--- src/rtl/fft_frame_gen_pkg.sv ---
// Shared definitions for the FFT frame generator.
//   state_e : frame generator FSM states
//   mode_e  : waveform select codes (sampled at frame start)
//   DW_DEFAULT : default sample width, real and imaginary each
package fft_pkg;

  localparam int unsigned DW_DEFAULT = 32;

  typedef enum logic [1:0] {
    ST_IDLE = 2'd0,
    ST_RUN  = 2'd1,
    ST_GAP  = 2'd2,
    ST_DONE = 2'd3
  } state_e;

  typedef enum logic [1:0] {
    MODE_RAMP  = 2'd0,
    MODE_IMP   = 2'd1,
    MODE_CONST = 2'd2,
    MODE_ALT   = 2'd3
  } mode_e;

endpackage

--- src/rtl/fft_frame_gen_if.sv ---
// Frame stream bus between the generator (master) and its consumer (slave).
//   en, mode, ready          : consumer -> generator controls
//   data_real/data_img       : DW-bit two's complement sample
//   valid/start/over         : beat qualifier and frame framing pulses
//   frame_cnt, busy          : status
interface fft_frame_gen_if #(
  parameter int unsigned DW = fft_pkg::DW_DEFAULT
);
  logic          en;
  logic [1:0]    mode;
  logic          ready;
  logic [DW-1:0] data_real;
  logic [DW-1:0] data_img;
  logic          valid;
  logic          start;
  logic          over;
  logic [15:0]   frame_cnt;
  logic          busy;

  modport master (
    input  en, mode, ready,
    output data_real, data_img, valid, start, over, frame_cnt, busy
  );

  modport slave (
    output en, mode, ready,
    input  data_real, data_img, valid, start, over, frame_cnt, busy
  );
endinterface

--- src/rtl/fft_frame_gen_wave_lut.sv ---
// Combinational waveform table: maps (mode, sample index k) to a complex
// sample. Imaginary part is always zero.
//   mode_i : waveform select
//   k_i    : sample index within the frame, unsigned
//   real_o : real part, DW-bit two's complement
//   img_o  : imaginary part
module fft_wave_lut
  import fft_pkg::*;
#(
  parameter int unsigned LAYER = 3,
  parameter int unsigned DW    = DW_DEFAULT,
  parameter int unsigned AMP   = 1024
) (
  input  mode_e            mode_i,
  input  logic [LAYER-1:0] k_i,
  output logic [DW-1:0]    real_o,
  output logic [DW-1:0]    img_o
);

  localparam logic [DW-1:0] AMP_V     = DW'(AMP);
  localparam logic [DW-1:0] NEG_AMP_V = (~AMP_V) + DW'(1);

  always_comb begin
    real_o = '0;
    img_o  = '0;
    case (mode_i)
      MODE_RAMP:  real_o = DW'(k_i);
      MODE_IMP:   if (k_i == '0) real_o = AMP_V;
      MODE_CONST: real_o = AMP_V;
      MODE_ALT:   real_o = k_i[0] ? NEG_AMP_V : AMP_V;
      default:    real_o = '0;
    endcase
  end

endmodule

--- src/rtl/fft_frame_gen.sv ---
// Parametrised frame source for the FFT cores. Emits frames of 2^LAYER
// complex samples with start/over framing, honours downstream ready,
// inserts GAP idle cycles between frames and optionally stops after
// FRAMES frames until en is seen low.
//   clk : clock, rising edge
//   rst : asynchronous active-low reset
//   bus : master side of the frame stream interface
module fft_frame_gen
  import fft_pkg::*;
#(
  parameter int unsigned LAYER  = 3,
  parameter int unsigned DW     = DW_DEFAULT,
  parameter int unsigned AMP    = 1024,
  parameter int unsigned GAP    = 2,
  parameter int unsigned FRAMES = 0
) (
  input logic            clk,
  input logic            rst,
  fft_frame_gen_if.master bus
);

  localparam logic [LAYER-1:0] K_LAST   = '1;
  localparam logic [31:0]      GAP_LOAD = (GAP > 0) ? 32'(GAP - 1) : 32'd0;

  state_e           state_q, state_d;
  logic [LAYER-1:0] k_q, k_d;
  mode_e            mode_q, mode_d;
  logic [31:0]      gap_q, gap_d;
  logic [31:0]      sess_q, sess_d;
  logic [15:0]      cnt_q, cnt_d;
  logic [DW-1:0]    lut_real, lut_img;
  logic             run;

  always_ff @(posedge clk or negedge rst) begin
    if (!rst) begin
      state_q <= ST_IDLE;
      k_q     <= '0;
      mode_q  <= MODE_RAMP;
      gap_q   <= '0;
      sess_q  <= '0;
      cnt_q   <= '0;
    end else begin
      state_q <= state_d;
      k_q     <= k_d;
      mode_q  <= mode_d;
      gap_q   <= gap_d;
      sess_q  <= sess_d;
      cnt_q   <= cnt_d;
    end
  end

  always_comb begin
    state_d = state_q;
    k_d     = k_q;
    mode_d  = mode_q;
    gap_d   = gap_q;
    sess_d  = sess_q;
    cnt_d   = cnt_q;
    case (state_q)
      ST_IDLE: begin
        // Each entry from IDLE is a fresh en session for the frame limit.
        if (bus.en) begin
          state_d = ST_RUN;
          k_d     = '0;
          mode_d  = mode_e'(bus.mode);
          sess_d  = '0;
        end
      end
      ST_RUN: begin
        if (bus.ready) begin
          k_d = k_q + LAYER'(1);
          if (k_q == K_LAST) begin
            k_d    = '0;
            cnt_d  = cnt_q + 16'd1;
            sess_d = sess_q + 32'd1;
            if (!bus.en) begin
              state_d = ST_IDLE;
            end else if ((FRAMES != 0) && (sess_q + 32'd1 == 32'(FRAMES))) begin
              state_d = ST_DONE;
            end else if (GAP != 0) begin
              state_d = ST_GAP;
              gap_d   = GAP_LOAD;
            end else begin
              // Back-to-back: the next beat is a start beat, so re-sample mode now.
              mode_d = mode_e'(bus.mode);
            end
          end
        end
      end
      ST_GAP: begin
        if (gap_q == '0) begin
          if (!bus.en) begin
            state_d = ST_IDLE;
          end else begin
            state_d = ST_RUN;
            mode_d  = mode_e'(bus.mode);
          end
        end else begin
          gap_d = gap_q - 32'd1;
        end
      end
      ST_DONE: begin
        if (!bus.en) state_d = ST_IDLE;
      end
      default: state_d = ST_IDLE;
    endcase
  end

  fft_wave_lut #(
    .LAYER (LAYER),
    .DW    (DW),
    .AMP   (AMP)
  ) u_lut (
    .mode_i (mode_q),
    .k_i    (k_q),
    .real_o (lut_real),
    .img_o  (lut_img)
  );

  // Outputs decode straight from registered state so reset clears them
  // without waiting for a clock edge.
  assign run           = (state_q == ST_RUN);
  assign bus.valid     = run;
  assign bus.start     = run && (k_q == '0);
  assign bus.over      = run && (k_q == K_LAST);
  assign bus.data_real = run ? lut_real : '0;
  assign bus.data_img  = run ? lut_img : '0;
  assign bus.frame_cnt = cnt_q;
  assign bus.busy      = run || (state_q == ST_GAP);

endmodule

--- src/flat_wrapper.sv ---
// flat-port wrapper written by rule: the top's interface ports become plain ports
module fft_frame_gen_flat import fft_pkg::*;
#(
  parameter int unsigned LAYER  = 3,
  parameter int unsigned DW     = DW_DEFAULT,
  parameter int unsigned AMP    = 1024,
  parameter int unsigned GAP    = 2,
  parameter int unsigned FRAMES = 0
)
  (clk, rst, bus_en, bus_mode, bus_ready, bus_data_real, bus_data_img, bus_valid, bus_start, bus_over, bus_frame_cnt, bus_busy);
  fft_frame_gen_if #(.DW(DW)) bus_i ();
  input logic clk;
  input logic rst;
  input wire logic [$bits(bus_i.en)-1:0] bus_en;
  input wire logic [$bits(bus_i.mode)-1:0] bus_mode;
  input wire logic [$bits(bus_i.ready)-1:0] bus_ready;
  output wire logic [$bits(bus_i.data_real)-1:0] bus_data_real;
  output wire logic [$bits(bus_i.data_img)-1:0] bus_data_img;
  output wire logic [$bits(bus_i.valid)-1:0] bus_valid;
  output wire logic [$bits(bus_i.start)-1:0] bus_start;
  output wire logic [$bits(bus_i.over)-1:0] bus_over;
  output wire logic [$bits(bus_i.frame_cnt)-1:0] bus_frame_cnt;
  output wire logic [$bits(bus_i.busy)-1:0] bus_busy;
  assign bus_i.en = bus_en;
  assign bus_i.mode = bus_mode;
  assign bus_i.ready = bus_ready;
  assign bus_data_real = bus_i.data_real;
  assign bus_data_img = bus_i.data_img;
  assign bus_valid = bus_i.valid;
  assign bus_start = bus_i.start;
  assign bus_over = bus_i.over;
  assign bus_frame_cnt = bus_i.frame_cnt;
  assign bus_busy = bus_i.busy;
  fft_frame_gen #(.LAYER(LAYER), .DW(DW), .AMP(AMP), .GAP(GAP), .FRAMES(FRAMES)) u_core (.clk(clk), .rst(rst), .bus(bus_i));
endmodule
--- config.mk ---
export PLATFORM = ihp-sg13g2
export DESIGN_NAME = fft_frame_gen_flat
export DESIGN_NICKNAME = d
export VERILOG_FILES = /design/src/rtl/fft_frame_gen_pkg.sv /design/src/rtl/fft_frame_gen_if.sv /design/src/rtl/fft_frame_gen_wave_lut.sv /design/src/rtl/fft_frame_gen.sv /design/src/flat_wrapper.sv
export SDC_FILE = /design/constraint.sdc
export NUM_CORES = 1
export LEC_CHECK = 0
export CORE_ASPECT_RATIO = 1.75
export CORE_MARGIN = 20
export CORE_UTILIZATION = 25
export CTS_CLUSTER_DIAMETER = 80
export DETAILED_ROUTE_END_ITERATION = 12
export DONT_BUFFER_PORTS = 1
export PLACE_DENSITY = 0.45
export SYNTH_ARGS = -nofsm -noshare
export SYNTH_HDL_FRONTEND = slang
export SYNTH_HIERARCHICAL = 1
export SYNTH_SLANG_ARGS = --single-unit
--- constraint.sdc ---
create_clock -name clk -period 2.8 [get_ports clk]
set_clock_uncertainty 0.2 [all_clocks]
set_input_delay 0.56 -clock clk [delete_from_list [all_inputs] [get_ports clk]]
set_output_delay 0.56 -clock clk [all_outputs]
set_load 0.02 [all_outputs]
==> flow_metrics.py, run 1 <==
metrics = {
    "outcome": {
        "status": "finished, final reports clean",
    },
    "global_route": {
        "grt_max_degree": 56,
        "antenna_found_initial": 0,
        "grt_pass1_vias": 2650,
        "track_usage_pct": 4.46,
        "overflow": 0,
        "grt_pass1_wl_mm": 20.0,
    },
    "power_and_ir_drop": {
        "ir_worst_vdd_mv": 7.11,
        "p_per_area_nw_per_um2": 424,
        "p_leak_uw": 1.14,
    },
    "critical_path": {
        "r2r_slack_ns": 0.68,
        "cp_num_buf_inv": 6,
        "required_ns": 2.04,
        "crit_chain": "inv_1 -> nand2_1 -> inv_1 -> buf_1 -> buf_1 -> buf_1 -> buf_1 -> and2_1",
        "cpMaxStageDelayCell": "dfrbpq_1",
        "arrival_ns": 1.51,
        "crit_top_cell": "buf_1",
        "cp_top_family": "buffers and inverters",
        "path_class": "reg -> out",
        "worstSetupStartpointType": "flop",
        "endpoint_kind": "output pin",
        "cp_max_fo": 8,
        "max_stage_delay_ns": 0.20,
    },
    "yosys": {
        "synth_seq_cells": 55,
        "synth_area_leaders": "dfrbpq_1 43%, and2_1 11%, buf_1 8.8%, o21ai_1 5.9%, nand2_1 3.1%",
        "yosysTopAreaCellShare_pct": 42.6,
        "syn_avg_cell_area_sq_um": 14.2,
        "netlist_instances": 445,
        "synth.yosys.seq_area_share_pct": 42.6,
        "synth_warnings": 5,
        "yosysUniqueCellTypes": 33,
        "yosysTopAreaCell": "dfrbpq_1",
        "netlist_area_sq_um": 6320,
    },
    "timing": {
        "tightest_slew_ns": 0.535,
        "hold_viol": 0,
        "setup_violations": 0,
        "relSlewSlack_pct": 78.7,
        "final.min_clock_period_ns": 2.27,
        "tns_ns": 0,
        "drv_slew": 0,
        "rsz0062_at_grt": "false",
        "drv_fanout": 0,
        "fmax_mhz": 441,
        "finalCritPeriodShare_pct": 81.0,
    },
    "job": {
        "cap_violations": 0,
    },
    "route": {
        "routed_wl_mm": 12.9,
        "wire_per_inst_microns": 29.5,
        "antenna_left": 0,
        "drt_iter0_drc": 173,
        "vias_per_cell": 6.25,
        "first_pass_iters": 4,
        "drc_errors": 0,
        "num_vias": 2742,
    },
    "clocking": {
        "cts_htree_levels": 3,
        "cts-root-buf": "buf_8",
        "clk_pin_slew_ns": 0.03,
        "cts_buffer_depth": 2,
        "insertion_delay_ns": 0.18,
        "hold_buffers": 0,
        "cts_setup_buffers": 0,
        "cts_tree": "done",
        "clock-sinks": 55,
        "cts_buffers": 9,
        "cts_resized": 0,
    },
    "placed_design": {
        "dp_hpwl_mm": 10.1,
        "routabilityCongestion": 0.584,
        "placement.io_buffers": 0,
        "placed_cells": 429,
        "placed_cell_area_sq_um": 6190,
    },
    "worst_hold_path": {
        "hold_path.class": "reg -> reg",
    },
    "floorplan": {
        "nWellTaps": 0,
        "num_rows": 54,
        "start_util_pct": 25.8,
        "die_h_microns": 250,
        "die_w_microns": 160,
        "die_area_sq_um": 40100,
        "core_area_sq_um": 24500,
        "ios": 90,
    },
    "layout": {
        "instances_no_fill": 439,
        "finalInstanceArea_sq_um": 6400,
        "fin_nets": 446,
        "antenna_cells": 0,
        "layout-drive-gt1-share_pct": 4.33,
        "syn_to_final_growth_pct": 1.29,
    },
}
## placed cells by master (no fill, tap or decap), types with 2 or more instances in the layout
cell type / Yosys / layout
or2_1: 3 / 3
nand2b_1: 4 / 4
nand4_1: 8 / 8
buf_1: 77 / 26
and4_1: 2 / 2
nand3_1: 21 / 21
xnor2_1: 12 / 12
inv_1: 13 / 14
buf_8: 1 / 9
or3_2: 2 / 2
nand3b_1: 4 / 4
nand2_1: 27 / 27
mux2_1: 4 / 4
xor2_1: 4 / 4
or3_1: 5 / 5
a21oi_1: 7 / 7
tielo: 1 / 39
and3_1: 4 / 4
nor2_1: 18 / 18
nor4_1: 9 / 9
o21ai_1: 41 / 41
and2_1: 74 / 74
nor3_1: 12 / 12
or4_1: 2 / 2
dfrbpq_1: 55 / 55
nor3_2: 2 / 2
a21o_1: 14 / 14
nor2b_1: 4 / 4
a22oi_1: 7 / 7
or4_2: 3 / 3
## worst reg2reg max path, stage delays in order (launching register included)
cell,delay (ns)
dfrbpq_1,0.22
or4_2,0.31
nor3_2,0.21
nand3_1,0.29
nor3_2,0.26
buf_1,0.23
o21ai_1,0.13
mux2_1,0.15
## layer usage
layer   global-route usage (%)  vias up  wire length [microns]
Metal1                       -     1435                      -
Metal2                    12.0     1267                   7040
Metal3                    6.56       40                   5760
Metal4                       0        0                    138
Metal5                       0        -                      0
## registers in the layout, summed over array words and instances, names as in the netlist
name                  cells
u_core/bus.frame_cnt     16
u_core/k_q                3
u_core/gap_q             32
u_core/mode_q             2
u_core/state_q            2
## area by class of cell
type	count	area, sq um
fillers	1727	18100
multi-input cells	295	2940
flip-flops and latches	55	2690
tie cells	39	283
clock buffers	9	212
repair buffers	27	198
inverters	13	70.8
clock inverters	1	5.44
## path summary, 6_finish.rpt
check | end | start | depth (start not counted)
max reg2reg | u_core/mode_q[1] | u_core/gap_q[0] | 7
min reg2reg | u_core/gap_q[31] | u_core/gap_q[31] | 1
min | u_core/gap_q[31] | u_core/gap_q[31] | 1
min in group asynchronous | u_core/gap_q[10] | rst | 0
max in group asynchronous | u_core/gap_q[3] | rst | 0
max | bus_data_real[17] | u_core/state_q[1] | 8
## synth_stat cells
cell type / number
xor2_1: 4
buf_2: 3
tielo: 1
or3_2: 2
nand4_1: 8
mux2_2: 1
xnor2_1: 12
nand2_1: 27
nor3_1: 12
buf_8: 1
or3_1: 5
or4_1: 2
nand3b_1: 4
nor2b_1: 4
dfrbpq_1: 55
nor3_2: 2
nor4_1: 9
o21ai_1: 41
a21o_1: 14
and3_1: 4
and4_1: 2
or2_1: 3
inv_1: 13
and2_1: 74
a21oi_1: 7
or4_2: 3
nor2_2: 1
a22oi_1: 7
nand2b_1: 4
nor2_1: 18
nand3_1: 21
mux2_1: 4
buf_1: 77
## power breakdown
part | switching, uW | internal [uW]
Combinational | 585 | 300
Sequential | 114 | 1290
Clock | 192 | 238
## cell families after synthesis
family                 share of synthesized area [%]
multiplexers                                    1.46
flip-flops                                      42.6
buffers and inverters                           10.8
XOR/XNOR                                        3.67
other                                          0.115
AND/OR/NAND/NOR                                 30.5
AO/OA/AOI/OAI                                   10.9
## per-stage QoR
| stage | total power, uW | util, % | hold slack [ns] | setup WS [ns] |
|---|---|---|---|---|
| 2_1_floorplan | 2130 | - | 0.0564 | 0.890 |
| 3_3_place_gp | 2270 | 25.3 | 0.0663 | 0.686 |
| 3_5_place_dp | 2280 | 25.3 | 0.0689 | 0.670 |
| 4_1_cts | 2710 | 26.1 | 0.0791 | 0.503 |
| 5_1_grt | 2880 | 26.1 | 0.0888 | 0.335 |
| 6_report | 2720 | 26.1 | 0.0805 | 0.532 |
Power figures use the tool's default switching activity.
==> run 2: changes to the inputs <==
Settings changed: ABC_AREA from default to 1.
Clock period 2.8 ns to 2.14 ns, I/O delays scaled along.
==> run 2 against run 1 <==
Cell count grew 31%. Final area up 16%. Clock power up 32%. Combinational power increased by 19%. Setup slack worse by 0.48 ns. Critical path type is now reg -> reg. Critical endpoint is now u_core/gap_q[8]. Largest cell class unchanged.
==> flow_metrics.py, run 2 <==
metrics = {
    "critical_path": {
        "cp_max_fo": 6,
        "cp-startpoint": "u_core/gap_q[0]",
        "arrival_ns": 1.95,
        "worstSetupStartpointType": "flop",
        "required_ns": 2.00,
        "path_class": "reg -> reg",
        "endpoint_kind": "flop",
        "reg2reg_from": "u_core/gap_q[0]",
        "worst-r2r-cell-count": 16,
    },
    "layout": {
        "fin_util_pct": 29.2,
        "fin_nets": 581,
        "largest_register_ffs": 32,
        "layout-drive-gt1-share_pct": 14.5,
        "top_register": "u_core/gap_q",
        "register_area_sq_um": 2700,
        "multi_input_area_sq_um": 3130,
        "instances_no_fill": 574,
        "nFillCells": 1746,
        "final_cell_mix": "98 x nand2_1, 71 x buf_1, 65 x nor2b_1",
        "layout_commonest_cell": "nand2_1",
        "antenna_cells": 0,
        "syn_to_final_growth_pct": 13.1,
        "finalInstanceArea_sq_um": 7400,
    },
    "global_route": {
        "grt_max_degree": 56,
        "grt_pass1_vias": 2924,
        "track_usage_pct": 4.32,
        "antenna_found_initial": 0,
        "grt_pass1_wl_mm": 20.1,
        "overflow": 0,
    },
    "floorplan": {
        "start_util_pct": 25.8,
        "die_h_microns": 254,
        "ios": 90,
        "core_area_sq_um": 25300,
        "die_area_sq_um": 41200,
        "nWellTaps": 0,
        "num_rows": 55,
        "die_w_microns": 162,
    },
    "worst_hold_path": {
        "hold_path.class": "reg -> reg",
        "min_from": "u_core/gap_q[9]",
        "min_path_cells": 2,
    },
    "timing": {
        "drv_slew": 0,
        "setup_violations": 0,
        "drv_fanout": 0,
        "fmax_mhz": 479,
        "final.min_clock_period_ns": 2.09,
        "rsz0062_at_grt": "true",
        "finalCritPeriodShare_pct": 97.5,
        "tightest_slew_ns": 0.407,
        "hold_viol": 0,
        "tns_ns": 0,
        "relSlewSlack_pct": 83.8,
    },
    "power_and_ir_drop": {
        "ir_worst_vdd_mv": 9.83,
        "pwr-share-comb_pct": 33.3,
        "p_leak_uw": 1.15,
        "clock_power_share_pct": 18.2,
        "p_sw_share_pct": 32.6,
        "switchingPower_uw": 1020,
        "p_int_uw": 2120,
        "p_per_area_nw_per_um2": 424,
        "p_total_uw": 3140,
        "pwr-share-seq_pct": 48.5,
    },
    "route": {
        "wire_per_inst_microns": 23.7,
        "drc_errors": 0,
        "routed_wl_mm": 13.6,
        "antenna_left": 0,
        "vias_per_cell": 5.40,
        "first_pass_iters": 4,
        "num_vias": 3099,
        "drt_iter0_drc": 140,
    },
    "placed_design": {
        "dp_hpwl_mm": 10.6,
        "placement.io_buffers": 0,
        "placed_cell_area_sq_um": 6720,
        "routabilityCongestion": 0.572,
        "placed_cells": 538,
    },
    "yosys": {
        "yosysTopAreaCellShare_pct": 41.2,
        "netlist_instances": 513,
        "yosysMostFrequentCell": "nand2_1",
        "yosysTopAreaCell": "dfrbpq_1",
        "syn_avg_cell_area_sq_um": 12.8,
        "synth_warnings": 5,
        "ys_top_cells_by_count": "124 x nand2_1, 72 x buf_1, 69 x nor2b_1",
        "synth.yosys.seq_area_share_pct": 41.2,
        "synth_area_leaders": "dfrbpq_1 41%, nand2_1 14%, nor2b_1 9.6%, buf_1 8.0%, nand3_1 5.0%",
        "synthFlopType": "dfrbpq_1",
        "yosysUniqueCellTypes": 29,
        "netlist_area_sq_um": 6540,
        "synth_seq_cells": 55,
    },
    "clocking": {
        "cts_tree": "done",
        "cts_htree_levels": 3,
        "cts_buffers": 9,
        "clock-sinks": 55,
        "cts_buffer_depth": 2,
        "insertion_delay_ns": 0.18,
        "cts-root-buf": "buf_8",
        "clk_pin_slew_ns": 0.04,
    },
    "outcome": {
        "status": "finished, final reports clean",
    },
    "job": {
        "cap_violations": 0,
    },
}
run 2: logic make-up after synthesis:
kind of cell           count (synthesis)  synth area share (%)
buffers and inverters                115                  13.1
AND/OR/NAND/NOR                      284                  36.2
flip-flops                            55                  41.2
other                                  1                 0.111
AO/OA/AOI/OAI                         42                  5.88
XOR/XNOR                              16                  3.55
run 2: through the flow:
| stage | hold slack (ns) | setup slack (ns) |
|---|---|---|
| after global routing | 0.119 | -0.155 |
| after CTS | 0.105 | 0.0134 |
| final | 0.0969 | 0.0527 |
| after detailed placement | 0.0956 | -0.0437 |
| after global placement | 0.0941 | -0.0103 |
| after floorplan | 0.0743 | 0.00412 |
run 2: power groups by stage:
stage	combinational (uW)	sequential, uW	clock (uW)
CTS	918	1520	590
global placement	896	1530	0
finish	1050	1520	570
global route	1160	1530	623
floorplan	718	1530	0
detailed placement	908	1530	0
run 2: final cells by class:
class,instances,area share (%)
inverters,37,2.92
clock buffers,9,2.87
tie cells,39,3.82
clock inverters,1,0.0735
multi-input cells,342,42.2
flip-flops and latches,55,36.4
repair buffers,91,11.6
run 2: final timing paths:
path	slack [ns]	endpoint
min in group asynchronous	0.15	u_core/bus.frame_cnt[12]
setup / recovery	0.05	u_core/gap_q[8]
hold reg to reg	0.1	u_core/gap_q[9]
hold / removal	0.1	u_core/gap_q[9]
max in group asynchronous	1.55	u_core/gap_q[13]
setup reg to reg	0.05	u_core/gap_q[8]
run 2: layer usage:
metal | vias to the layer above | GRT usage [%] | routed length, microns
Metal5 | - | 0 | 0
Metal4 | 0 | 0.109 | 244
Metal3 | 54 | 6.61 | 6000
Metal2 | 1362 | 11.1 | 7360
Metal1 | 1683 | - | -
run 2: repair_timing:
action,CTS,global route
resized for setup,1,51
endpoints found under the setup margin,2,46
hold buffers,0,0
endpoints found under the hold margin,0,0
pin swaps,1,13
setup buffers,1,25
run 2: critical path, cell delays in order, from the launching register on:
cell	delay, ns
dfrbpq_1	0.18
nor2_2	0.08
nand4_1	0.16
nor3_2	0.11
nand4_1	0.12
buf_2	0.11
nor3_2	0.07
nand4_1	0.15
nor3_2	0.12
nand4_1	0.17
nand2_2	0.07
nand2_2	0.07
nand2_2	0.09
buf_2	0.11
buf_8	0.08
nand2_2	0.05
nand2_2	0.03
==> run 3: changes to the inputs <==
Settings changed: CORE_MARGIN 20 to default, PLACE_DENSITY 0.45 to default.
==> run 3 against run 2 <==
Register-to-register slack about the same. Die area down 5.0%. Critical endpoint is now u_core/gap_q[29]. Final area fell by 3.3%. Clock power down 1%. Largest cell class unchanged. First-iteration DRC count rose by 15%. Global-route usage shrank 0.31 points. Clock-buffer cell count did not move. Sequential share of layout area grew 1.2 points. Sequential power is essentially flat. Critical path depth stayed put. Highest routed layer is now Metal5. Wire length shrank 13%.
==> flow_metrics.py, run 3 (synthesis results as in run 2) <==
metrics = {
    "route": {
        "routed_wl_mm": 11.9,
        "antenna_left": 0,
        "first_pass_iters": 4,
        "drc_errors": 0,
        "wire_per_inst_microns": 21.5,
        "num_vias": 2955,
        "vias_per_cell": 5.36,
        "drt_iter0_drc": 161,
    },
    "timing": {
        "rsz0062_at_grt": "true",
        "drv_slew": 0,
        "hold_viol": 0,
        "tns_ns": 0,
        "relSlewSlack_pct": 84.7,
        "fmax_mhz": 478,
        "drv_fanout": 0,
        "finalCritPeriodShare_pct": 97.7,
        "final.min_clock_period_ns": 2.09,
        "layout_setup_ws_ns": 0.0496,
        "tightest_slew_ns": 0.384,
        "setup_violations": 0,
    },
    "critical_path": {
        "cp_max_fo": 8,
        "path_class": "reg -> reg",
        "worstSetupStartpointType": "flop",
        "arrival_ns": 1.95,
        "required_ns": 2.00,
        "endpoint_kind": "flop",
    },
    "placed_design": {
        "placement.io_buffers": 0,
        "placed_cells": 535,
        "post-place-ws_ns": -0.0303,
        "dp_hpwl_mm": 9.34,
        "routabilityCongestion": 0.454,
        "placed_cell_area_sq_um": 6700,
    },
    "global_route": {
        "antenna_found_initial": 0,
        "grt_max_degree": 56,
        "grt_pass1_vias": 2815,
        "overflow": 0,
        "grt_pass1_wl_mm": 18.1,
        "track_usage_pct": 4.01,
    },
    "layout": {
        "final_cell_mix": "99 x nand2_1, 64 x nor2b_1, 54 x buf_1, 54 x dfrbpq_1, 39 x tielo",
        "instances_no_fill": 551,
        "syn_to_final_growth_pct": 9.37,
        "finalInstanceArea_sq_um": 7160,
        "largest_register_ffs": 32,
        "antenna_cells": 0,
        "fin_nets": 558,
        "layout-drive-gt1-share_pct": 13.1,
        "fin_util_pct": 27.7,
        "layout_commonest_cell": "nand2_1",
        "top_register": "u_core/gap_q",
    },
    "clocking": {
        "clock-sinks": 55,
        "cts_htree_levels": 3,
        "cts-root-buf": "buf_8",
        "cts_tree": "done",
        "clk_pin_slew_ns": 0.03,
        "hold_buffers": 0,
        "cts_buffer_depth": 2,
        "cts_buffers": 9,
        "insertion_delay_ns": 0.18,
    },
    "outcome": {
        "status": "finished, final reports clean",
    },
    "worst_hold_path": {
        "hold_path.class": "reg -> reg",
    },
    "job": {
        "cap_violations": 0,
    },
    "floorplan": {
        "ios": 90,
        "start_util_pct": 25.4,
        "die_h_microns": 249,
        "core_area_sq_um": 25800,
        "die_area_sq_um": 39200,
        "nWellTaps": 0,
        "die_w_microns": 157,
        "num_rows": 56,
    },
    "power_and_ir_drop": {
        "p_per_area_nw_per_um2": 421,
        "p_leak_uw": 1.18,
        "ir_worst_vdd_mv": 7.12,
    },
}
run 3: cell type report:
cell class	instances	area, sq um
tie	39	283
multi-input combinational	342	3110
sequential	55	2700
clock inverter	1	5.44
inverter	37	214
clock buffer	9	212
timing repair buffer	68	631
fill	1803	18700
run 3: worst max-delay path, cell delays in order (launching register included):
cell      delay, ns
dfrbpq_2       0.18
nor2_2         0.07
nand4_1        0.15
nor3_2         0.12
nand4_1        0.15
buf_1          0.10
nor3_2         0.08
nand4_1        0.11
buf_2          0.11
nor3_2         0.08
nand4_1        0.15
nand2_2        0.06
nand2_2        0.07
nand2_2        0.09
buf_4          0.15
nand2_1        0.05
nand2_1        0.04
run 3: through the flow:
| stage | hold slack (ns) | power [uW] |
|---|---|---|
| final | 0.100 | 3020 |
| after global routing | 0.113 | 3190 |
| after CTS | 0.101 | 2980 |
| after detailed placement | 0.0912 | 2400 |
| after global placement | 0.0860 | 2400 |
| after floorplan | 0.0743 | 2250 |
run 3: power by group:
part	internal (uW)	total, uW	switching [uW]
sequential	1480	1530	41.7
combinational	267	928	661
clock	311	563	251
total	2060	3020	953
run 3: timing repair:
item	CTS	global route
endpoints found under the setup margin	0	40
resized for setup	0	42
setup buffers	0	6
hold endpoints to repair	0	0
run 3: final timing paths:
| kind | from | endpoint | slack [ns] | cells after the start |
|---|---|---|---|---|
| worst max-delay path | u_core/gap_q[0] | u_core/gap_q[29] | 0.05 | 16 |
| min in group asynchronous | rst | u_core/gap_q[14] | 0.16 | 0 |
| worst min register to register | u_core/gap_q[8] | u_core/gap_q[8] | 0.1 | 2 |
| worst min-delay path | u_core/gap_q[8] | u_core/gap_q[8] | 0.1 | 2 |
| max in group asynchronous | rst | u_core/bus.frame_cnt[7] | 1.54 | 0 |
| worst max register to register | u_core/gap_q[0] | u_core/gap_q[29] | 0.05 | 16 |
run 3: metal layers:
layer   vias up  GRT usage [%]  routed length [microns]
Metal5        -              0                        1
Metal4        2              0                      223
Metal3       49           6.10                     5300
Metal2     1268           10.3                     6330
Metal1     1636              -                        -
